===== config.mk =====
export PLATFORM = ihp-sg13g2
export DESIGN_NAME = spi_norflash_responder
export DESIGN_NICKNAME = d
export VERILOG_FILES = /design/src/rtl/spi_norflash_responder.sv
export SDC_FILE = /design/constraint.sdc
export NUM_CORES = 1
export LEC_CHECK = 0
export ABC_AREA = 1
export ABC_CLOCK_PERIOD_IN_PS = 19350
export CAP_MARGIN = 20
export CORE_UTILIZATION = 62
export CTS_BUF_LIST = sg13g2_buf_16
export DETAILED_ROUTE_END_ITERATION = 16
export DONT_BUFFER_PORTS = 1
export GPL_TIMING_DRIVEN = 0
export PLACE_DENSITY_LB_ADDON = 0.2
export SKIP_CTS_REPAIR_TIMING = 1
export SLEW_MARGIN = 15
export SYNTH_ARGS = -nofsm -noshare
export SYNTH_HDL_FRONTEND = slang
export SYNTH_SLANG_ARGS = --single-unit

===== constraint.sdc =====
create_clock -name p_clk -period 19.35 [get_ports p_clk]
set_clock_uncertainty 0.2 [all_clocks]
set_input_delay 4.8375 -clock p_clk [delete_from_list [all_inputs] [get_ports p_clk]]
set_output_delay 4.8375 -clock p_clk [all_outputs]
set_load 0.01 [all_outputs]

===== src/rtl/spi_norflash_responder.sv =====
// Far-end responder for the wide-word SPI NOR-flash link: decodes a command/address
// word followed by a data word, and serves reads from or commits writes to a small register file.
module spi_norflash_responder #(
  parameter int LINEWIDE = 32,
  parameter int DEPTH    = 16,
  parameter int AW       = $clog2(DEPTH)
) (
  input  logic                p_clk,
  input  logic                p_rst,
  input  logic                s_clk,
  input  logic                s_css,
  input  logic [LINEWIDE-1:0] s_mosi,
  output logic [LINEWIDE-1:0] s_miso,
  output logic                bad_cmd
);

  localparam logic [7:0]          CMD_READ  = 8'h01;
  localparam logic [7:0]          CMD_WRITE = 8'h02;
  localparam logic [LINEWIDE-9:0] DEPTH_V   = (LINEWIDE-8)'(DEPTH);

  typedef enum logic [1:0] {IDLE, CMD, DATA, DONE} state_t;

  state_t state, state_d;

  logic clk_s1, clk_s2, clk_s3;
  logic css_s1, css_s2, css_s3;
  logic [LINEWIDE-1:0] mosi_s1, mosi_s2;

  logic rise, css_fall, css_rise;

  logic [LINEWIDE-1:0] mem [DEPTH];

  logic          is_write_q;
  logic          in_range_q;
  logic [AW-1:0] idx_q;

  logic          cmd_in_range;
  logic [AW-1:0] cmd_idx;
  logic          latch_cmd, do_read, do_write, set_bad, clr_miso;

  // Two-flop synchronisers; chip select idles high so its flops reset to 1.
  always_ff @(posedge p_clk or posedge p_rst) begin
    if (p_rst) begin
      clk_s1  <= 1'b0;
      clk_s2  <= 1'b0;
      clk_s3  <= 1'b0;
      css_s1  <= 1'b1;
      css_s2  <= 1'b1;
      css_s3  <= 1'b1;
      mosi_s1 <= '0;
      mosi_s2 <= '0;
    end else begin
      clk_s1  <= s_clk;
      clk_s2  <= clk_s1;
      clk_s3  <= clk_s2;
      css_s1  <= s_css;
      css_s2  <= css_s1;
      css_s3  <= css_s2;
      mosi_s1 <= s_mosi;
      mosi_s2 <= mosi_s1;
    end
  end

  assign rise     = clk_s2 & ~clk_s3;
  assign css_fall = ~css_s2 & css_s3;
  assign css_rise = css_s2 & ~css_s3;

  assign cmd_in_range = (mosi_s2[LINEWIDE-1:8] < DEPTH_V);
  assign cmd_idx      = mosi_s2[8+AW-1:8];

  always_ff @(posedge p_clk or posedge p_rst) begin
    if (p_rst) state <= IDLE;
    else       state <= state_d;
  end

  // Deselect is evaluated first so it overrides any coincident s_clk rise.
  always_comb begin
    state_d   = state;
    latch_cmd = 1'b0;
    do_read   = 1'b0;
    do_write  = 1'b0;
    set_bad   = 1'b0;
    clr_miso  = 1'b0;
    if (css_rise) begin
      state_d  = IDLE;
      clr_miso = 1'b1;
    end else begin
      case (state)
        IDLE: if (css_fall) state_d = CMD;
        CMD: begin
          if (rise) begin
            latch_cmd = 1'b1;
            case (mosi_s2[7:0])
              CMD_READ: begin
                do_read = 1'b1;
                state_d = DATA;
              end
              CMD_WRITE: state_d = DATA;
              default: begin
                set_bad = 1'b1;
                state_d = DONE;
              end
            endcase
          end
        end
        DATA: begin
          if (rise) begin
            do_write = is_write_q & in_range_q;
            state_d  = DONE;
          end
        end
        default: state_d = state;
      endcase
    end
  end

  always_ff @(posedge p_clk or posedge p_rst) begin
    if (p_rst) begin
      is_write_q <= 1'b0;
      in_range_q <= 1'b0;
      idx_q      <= '0;
    end else if (latch_cmd) begin
      is_write_q <= (mosi_s2[7:0] == CMD_WRITE);
      in_range_q <= cmd_in_range;
      idx_q      <= cmd_idx;
    end
  end

  always_ff @(posedge p_clk or posedge p_rst) begin
    if (p_rst) begin
      s_miso  <= '0;
      bad_cmd <= 1'b0;
    end else begin
      bad_cmd <= set_bad;
      if (clr_miso)     s_miso <= '0;
      else if (do_read) s_miso <= cmd_in_range ? mem[cmd_idx] : '0;
    end
  end

  always_ff @(posedge p_clk or posedge p_rst) begin
    if (p_rst) begin
      for (int unsigned i = 0; i < DEPTH; i++) mem[i] <= '0;
    end else if (do_write) begin
      mem[idx_q] <= mosi_s2;
    end
  end

endmodule

==> metrics.txt, run 1 <==
Area Growth Syn to Fin 13.41%; share of post-route cells with drive strength above 1 15.27%; commonest non-fill, non-tap cell in the layout nand2_1; final hold violation count 8; Post-route DRC 0; Die Y 334.7 um; cts bufs inserted 95; Die W 334.7 um; syn nets 3129; number of global-route vias before repair 24.21k; # fillers 3840; router iterations before antenna repair 5; Clock Tree Buf Depth 3; grt total ovfl 0; final period utilization 33.61%; status finished with violations; CP Data Required Time 19.30 ns; min Tclk post-route 6.503 ns; largest net degree at the start of global routing 17; multi-input combinational cell area 18410 sq um; fin worst setup slack 12.85 ns; most frequent cells in the layout nand2_1, dfrbpq_1, o21ai_1, nand3_1, buf_1; unrepaired setup endpoints after global routing no; first-pass GRT wire length 195900 um; Antenna Violating Nets Remaining 0; DRT iter0 DRCs 2410; max-fanout violation count 1; CTS tree built; Syn Inst Count 3093; Unique masters post-synth 21; Leak 2043 nW; nets 3618; max frequency 0.1538 GHz; die area 112000 sq um; Finish-stage setup viols 0; Vias/cell 7.006; critical path launch point type primary input; Mean Syn Cell Area 18.00 sq um; Critical Path Start p_rst; max-cap violations 0; placed cell count 3460; Total GRT Usage 15.44%; Core Area 88170 sq um; Worst Tran Pin Value 0.6026 ns; Worst Hold Class register to register; Setup crit end kind async pin; antenna cells 0; Final Instance Count excl. Fillers 3583; tap cells 0; TritonCTS sink count 623; YS warnings 1; initial antenna violation count 0; Root Driver buf_16; H-Tree Depth 4; Post-DP HPWL 106500 um; count of final max-slew check failures 0; row count 78; Worst slew margin 75.97%; routed len/inst 37.71 um; worst-path maximum fanout 8; pwr/cell area 47.69 nW/um^2; WP data arrival 6.45 ns; port buffer count 0; mapped cell area 55680 sq um; pre-CTS WS 12.43 ns; Via Count 25.10k; worst min-delay path startpoint mosi_s1[31]; Min Hold Slack -0.008757 ns; Final Util 71.62%; post-synthesis sequential area ratio 54.81%; synthesized flop and latch total 623; crit path kind primary input to async pin; Clock Latency Late Sink 0.33 ns; Max VDD drop 1177 uV; Sequential Area 30520 sq um; Placer Congestion 0.4993; Reg clk slew, reported paths 0.02 ns; I/O pins 69; drt total wl 135100 um; Initial Util 63.15%; failing checks negative hold slack, max-fanout violations; RR Startpoint mosi_s2[10]
-- cell usage after synthesis, drive strengths merged --
master	instances	area share, %
nand3	486	7.9
nor3	3	0.049
nor2b	3	0.068
nand2b	1	0.026
a21o	1	0.023
o21ai	517	8.4
a21oi	6	0.098
dfrbpq	623	55
inv	43	0.55
nand2	1120	16
buf	267	12
nand4	3	0.059
nor2	20	0.33
-- metal layers --
metal,wire length (um),up-vias,global-route usage [%]
Metal1,-,11710,-
Metal4,11710,39,1.646
Metal2,62790,12050,36.59
Metal3,60330,1299,24.74
Metal5,267,-,0
-- critical path: stages --
cell and delay [ns]:
inv_1 0.02, buf_1 0.21, buf_1 0.26, buf_1 0.23, buf_1 0.20, buf_1 0.19, buf_1 0.24, buf_1 0.26
-- worst paths after layout --
path	endpoint	slack, ns	depth (start not counted)
min reg2reg	mosi_s2[31]	-0.009	0
max in group p_clk	s_miso[29]	13.71	0
min	mosi_s2[31]	-0.009	0
max	mem[68]	12.85	8
max reg2reg	s_miso[29]	16.72	14
min in group asynchronous	mem[349]	5.04	4
-- registers in the layout (all words and copies together), names as in the netlist --
| name | count |
|---|---|
| state | 2 |
| in_range_q | 1 |
| mosi_s1 | 32 |
| css_s1 | 1 |
| clk_s1 | 1 |
| is_write_q | 1 |
| bad_cmd | 1 |
| idx_q | 4 |
| clk_s2 | 1 |
| clk_s3 | 1 |
| s_miso | 32 |
| css_s2 | 1 |
| mosi_s2 | 32 |
| mem | 512 |
| css_s3 | 1 |
-- per-stage QoR --
stage | power (W) | TNS [ns] | cell area (sq um) | hold slack, ns
after floorplan | 0.001903 | 0 | 55680 | -0.01642
after global placement | 0.001962 | -8.200 | 55680 | -0.01618
after detailed placement | 0.001905 | 0 | 58350 | -0.01578
after CTS | 0.003000 | 0 | 62750 | -0.02198
after global routing | 0.003056 | 0 | 63150 | 0.0001818
final | 0.003011 | 0 | 63150 | -0.008757
-- report_power, final --
| group | switching [W] | internal, W |
|---|---|---|
| Sequential | 0.00000540 | 0.00176 |
| Clock | 0.000384 | 0.000728 |
| Combinational | 0.000101 | 0.0000351 |
-- kinds of logic after synthesis --
group / after synthesis / synth area share, %
AO/OA/AOI/OAI: 524 / 8.544
AND/OR/NAND/NOR: 1636 / 24.52
flip-flops: 623 / 54.81
buffers and inverters: 310 / 12.13
-- final cells by class --
type                       count  area share (%)
timing repair buffer         392           4.850
clock inverter                 1        0.008619
sequential                   623           48.33
inverter                      43          0.4884
buffer                       267           10.21
clock buffer                  97           6.967
multi-input combinational   2160           29.15
Note: power is estimated with default switching activity, not from simulation.
==> inputs of run 2 (changes only) <==
--- a/config.mk
+++ b/config.mk
@@ -6,7 +6,7 @@
 export NUM_CORES = 1
 export LEC_CHECK = 0
 export ABC_AREA = 1
-export ABC_CLOCK_PERIOD_IN_PS = 19350
+export ABC_CLOCK_PERIOD_IN_PS = 6000
 export CAP_MARGIN = 20
 export CORE_UTILIZATION = 62
 export CTS_BUF_LIST = sg13g2_buf_16
==> constraint.sdc (replaced) <==
create_clock -name p_clk -period 6 [get_ports p_clk]
set_clock_uncertainty 0.2 [all_clocks]
set_input_delay 1.5 -clock p_clk [delete_from_list [all_inputs] [get_ports p_clk]]
set_output_delay 1.5 -clock p_clk [all_outputs]
set_load 0.01 [all_outputs]
==> run 2 against run 1 <==
  * The run still ends with negative hold slack, max-fanout violations unresolved
  * Clock power increased to 3.2 times the previous value
  * Power increased to 3.2 times the previous value
  * Sequential power rose to 3.2 times the previous value
  * Worst hold slack barely moved
  * Die area unchanged
  * Clock-buffer cell count did not move
  * Critical path depth is 1 lower
  * Final cell count barely moved
  * Register-to-register slack worse by 13 ns
  * First-iteration DRC count down 1.8%
  * Global-route usage rose by 0.25 points
  * Final area about the same
==> metrics.txt, run 2 (synthesis results as in run 1) <==
largest net degree at the start of global routing 17 (unchanged); grt total ovfl 0 (unchanged); Antenna Violating Nets Remaining 0 (unchanged); TritonCTS sink count 623 (unchanged); Final Instance Count excl. Fillers 3582 (-0.028%); Vias/cell 6.994 (-0.17%); most frequent cells in the layout nand2_1, dfrbpq_1, o21ai_1, nand3_1, buf_1; number of global-route vias before repair 24.11k (-0.38%); drt total wl 136500 um (+1.0%); crit path kind primary input to async pin; Metal2 Routed Length 64040 um (+2.0%); critical path launch point type primary input; row count 78 (unchanged); Total GRT Usage 15.69% (+0.25 points); H-Tree Depth 4 (unchanged); Min Hold Slack -0.009068 ns (-0.0003111 ns); CTS tree built; worst-path maximum fanout 8 (unchanged); routed wire length on Metal3 59780 um (-0.91%); max reg flops 512 (unchanged); failing checks negative hold slack, max-fanout violations; DRT iter0 DRCs 2367 (-1.8%); Finish-stage setup viols 0 (unchanged); cts bufs inserted 95 (unchanged); initial antenna violation count 0 (unchanged); port buffer count 0 (unchanged); Initial Util 63.15% (unchanged); pwr/cell area 153.7 nW/um^2 (+220%); Worst Tran Pin Value 0.6407 ns (+0.03813 ns); commonest non-fill, non-tap cell in the layout nand2_1; Worst slew margin 74.45% (-1.5 points); CP Data Required Time 5.95 ns (-13.35 ns); setup tns final 0 ns (unchanged); unrepaired setup endpoints after global routing no; antenna cells 0 (unchanged); Max VDD drop 9423 uV (+700%); placed cell count 3459 (-0.029%); Die W 334.7 um (unchanged); share of post-route cells with drive strength above 1 15.30% (+0.032 points); Placer Congestion 0.4988 (-0.10%); count of final max-slew check failures 0 (unchanged); die area 112000 sq um (unchanged); Finished Cell Area 63150 sq um (about the same); Die Y 334.7 um (unchanged); status finished with violations; max frequency 0.3297 GHz; Clock Latency Late Sink 0.34 ns (about the same); Post-route DRC 0 (unchanged); Root Driver buf_16; Setup crit end kind async pin; max-cap violations 0 (unchanged); Post-DP HPWL 107000 um (+0.45%); Core Area 88170 sq um (unchanged); final period utilization 50.55%; Leak 2038 nW (-0.23%); Reg clk slew, reported paths 0.02 ns (about the same); first-pass GRT wire length 197200 um (+0.67%); Metal4 wire length 11930 um (+1.9%); nets 3617 (-0.028%); Worst Hold Class register to register; Via Count 25.05k (-0.20%); Area Growth Syn to Fin 13.41% (about the same); routed len/inst 38.10 um (+1.0%); Clock Tree Buf Depth 3 (unchanged); I/O pins 69 (unchanged); reg-to-reg slack, setup 3.40 ns (-13.32 ns); max-fanout violation count 1 (unchanged); Final Util 71.62% (about the same); final hold violation count 10 (+2); tap cells 0 (unchanged); largest reg by FF count mem; min Tclk post-route 3.033 ns; WP data arrival 2.98 ns (-3.47 ns); router iterations before antenna repair 5 (unchanged); Placed Area 58340 sq um (about the same)
[run 2: cell types whose count changed in the layout (fill, tap and decap cells not counted), sizes merged]
cell / previous run / this run
buf: 732 / 731
[run 2: where the power goes]
group          total, W  internal [W]  switching, W
Sequential      0.00568       0.00566     0.0000179
Combinational  0.000438      0.000113      0.000325
Clock           0.00359       0.00235       0.00124
[run 2: worst max-delay path: stages]
cell,delay (ns)
inv_4,0.01
buf_1,0.29
buf_1,0.22
buf_1,0.17
buf_1,0.25
buf_1,0.27
buf_1,0.27
[run 2: through the flow]
stage          worst slack [ns]  total power [W]  hold WS, ns
2_1_floorplan             1.431         0.005987     -0.01642
3_3_place_gp            0.09316         0.006133     -0.01612
3_5_place_dp              2.574         0.006143     -0.01578
4_1_cts                   2.947         0.009672     -0.01252
5_1_grt                   2.852         0.009865    0.0002433
6_report                  2.967         0.009707    -0.009068
[run 2: worst paths after layout]
path                               end  depth (start not counted)       start
max in group p_clk            mem[328]                         11  mosi_s2[8]
min in group asynchronous  mosi_s2[14]                          4       p_rst
hold reg to reg             mosi_s2[0]                          0  mosi_s1[0]
setup / recovery           mosi_s1[15]                          7       p_rst
hold / removal              mosi_s2[0]                          0  mosi_s1[0]
setup reg to reg              mem[328]                         11  mosi_s2[8]
[run 2: final cells by class]
class	count	area (sq um)
flip-flops and latches	623	30520
fillers	3834	25020
multi-input cells	2160	18410
plain buffers	267	6445
clock buffers	97	4400
repair buffers	391	3055
inverters	43	313.9
clock inverters	1	5.443
[run 2: metal layers]
metal   up-vias  track usage [%]  share of wire (%)
Metal5        -           0.1592               0.53
Metal1    11720                -                  -
Metal3     1287            24.79                 44
Metal2    12000            37.55                 47
Metal4       48            1.552                8.7
==> inputs of run 3 (changes only) <==
--- a/config.mk
+++ b/config.mk
@@ -6,7 +6,7 @@
 export NUM_CORES = 1
 export LEC_CHECK = 0
 export ABC_AREA = 1
-export ABC_CLOCK_PERIOD_IN_PS = 6000
+export ABC_CLOCK_PERIOD_IN_PS = 2800
 export CAP_MARGIN = 20
 export CORE_UTILIZATION = 62
 export CTS_BUF_LIST = sg13g2_buf_16
==> constraint.sdc (replaced) <==
create_clock -name p_clk -period 2.8 [get_ports p_clk]
set_clock_uncertainty 0.2 [all_clocks]
set_input_delay 0.7 -clock p_clk [delete_from_list [all_inputs] [get_ports p_clk]]
set_output_delay 0.7 -clock p_clk [all_outputs]
set_load 0.01 [all_outputs]
==> run 3 against run 2 <==
  * The flow still finishes with violations (negative hold slack, max-fanout violations)
  * Final cell count barely moved
  * Worst setup slack worse by 2.7 ns
  * Global-route usage shrank 0.094 points
  * Core utilization hardly changed
==> metrics.txt, run 3 (synthesis results as in run 1) <==
status finished with violations; failing checks negative hold slack, max-fanout violations; max frequency 0.3935 GHz; final period utilization 90.77%; Worst Tran Pin Value 0.6098 ns (-0.03085 ns); unrepaired setup endpoints after global routing no; Worst slew margin 75.68% (+1.2 points); Finished Cell Area 63170 sq um (about the same); Root Driver buf_16; router iterations before antenna repair 5 (unchanged); final hold violation count 8 (-2); Clock Latency Late Sink 0.34 ns (about the same); max reg flops 512 (unchanged); most frequent cells in the layout nand2_1, dfrbpq_1, o21ai_1, nand3_1, buf_1; total chip power 0.02079 W (+110%); number of global-route vias before repair 24.58k (+1.9%); I/O pins 69 (unchanged); Metal4 wire length 11320 um (-5.1%); max-cap violations 0 (unchanged); TritonCTS sink count 623 (unchanged); Placer Congestion 0.4962 (-0.52%); Core Area 88170 sq um (unchanged); Total GRT Usage 15.59% (-0.094 points); Worst Hold Class register to register; DRT iter0 DRCs 2097 (-11%); nets 3618 (+0.028%); Setup crit end kind register; Metal2 Routed Length 63190 um (-1.3%); min Tclk post-route 2.542 ns; DR top layer Metal5; WP data arrival 2.56 ns (-0.42 ns); first-pass GRT wire length 197000 um (-0.11%); row count 78 (unchanged); drt total wl 135300 um (-0.86%); Initial Util 63.15% (unchanged); critical path launch point type register; routed len/inst 37.76 um (-0.89%); routed wire length on Metal3 60030 um (+0.42%); commonest non-fill, non-tap cell in the layout nand2_1; Die Y 334.7 um (unchanged); largest net degree at the start of global routing 17 (unchanged); Max VDD drop 10280 uV (+9.1%); CTS tree built; Die W 334.7 um (unchanged); CP Data Required Time 2.82 ns (-3.13 ns); Area Growth Syn to Fin 13.45% (about the same); Post-DP HPWL 106300 um (-0.62%); pwr/cell area 329.2 nW/um^2 (+110%); Via Count 25.03k (-0.10%); die area 112000 sq um (unchanged); H-Tree Depth 4 (unchanged); Finish-stage setup viols 0 (unchanged); max-fanout violation count 1 (unchanged); crit path kind register to register; # fillers 3764 (-1.8%); Placed Area 58360 sq um (about the same); count of final max-slew check failures 0 (unchanged); tap cells 0 (unchanged); setup tns final 0 ns (unchanged); initial antenna violation count 0 (unchanged); Leak 2056 nW (+0.89%); cts bufs inserted 95 (unchanged); share of post-route cells with drive strength above 1 15.29% (about the same); grt total ovfl 0 (unchanged); Final Util 71.65% (about the same); Clock Tree Buf Depth 3 (unchanged); Reg clk slew, reported paths 0.02 ns (about the same); Antenna Violating Nets Remaining 0 (unchanged); Min Hold Slack -0.008566 ns (+0.0005025 ns); port buffer count 0 (unchanged); Vias/cell 6.985 (-0.13%); Post-route DRC 0 (unchanged); largest reg by FF count mem; worst-path maximum fanout 8 (unchanged); antenna cells 0 (unchanged)
-- run 3: per-stage QoR --
| stage | setup slack (ns) | instances |
|---|---|---|
| 2_1_floorplan | 0.3338 | 3093 |
| 3_3_place_gp | -0.5755 | 3093 |
| 3_5_place_dp | 0.2045 | 3460 |
| 4_1_cts | 0.2646 | 3558 |
| 5_1_grt | 0.1107 | 3583 |
| 6_report | 0.2584 | 3583 |
-- run 3: final cells by class --
| class | count | area [sq um] | share of cell area, % |
|---|---|---|---|
| Timing Repair Buffer | 392 | 3072 | 4.863 |
| Clock buffer | 97 | 4400 | 6.965 |
| Buffer | 267 | 6445 | 10.20 |
| Clock inverter | 1 | 5.443 | 0.008616 |
| Inverter | 43 | 321.1 | 0.5084 |
| Multi-Input combinational cell | 2160 | 18410 | 29.14 |
| Sequential cell | 623 | 30520 | 48.31 |
-- run 3: worst paths after layout --
kind	cells past startpoint	startpoint	slack [ns]	to
setup / recovery	14	mosi_s2[10]	0.26	s_miso[29]
setup reg to reg	14	mosi_s2[10]	0.26	s_miso[29]
min in group asynchronous	4	p_rst	1.00	mem[97]
max in group asynchronous	7	p_rst	0.52	mem[430]
hold reg to reg	0	mosi_s1[1]	-0.009	mosi_s2[1]
hold / removal	0	mosi_s1[1]	-0.009	mosi_s2[1]
-- run 3: worst max-delay path, cell delays in order (launching register included) --
cell	delay, ns
dfrbpq_1	0.16
buf_4	0.09
inv_1	0.07
buf_8	0.08
buf_1	0.18
buf_8	0.13
buf_1	0.26
buf_2	0.24
buf_1	0.36
nand2_1	0.11
nand3_1	0.07
nand3_1	0.13
nand3_1	0.15
nand3_1	0.13
nand2_1	0.05
-- run 3: per-layer routing --
layer	global-route usage, %	up-vias
Metal5	0.1592	-
Metal4	1.842	42
Metal3	25.01	1211
Metal2	36.56	12050
Metal1	-	11720
-- run 3: power breakdown --
group          switching, W  internal [W]
Combinational      0.000703      0.000243
Clock               0.00264       0.00503
Sequential        0.0000367        0.0121
Total               0.00338        0.0174
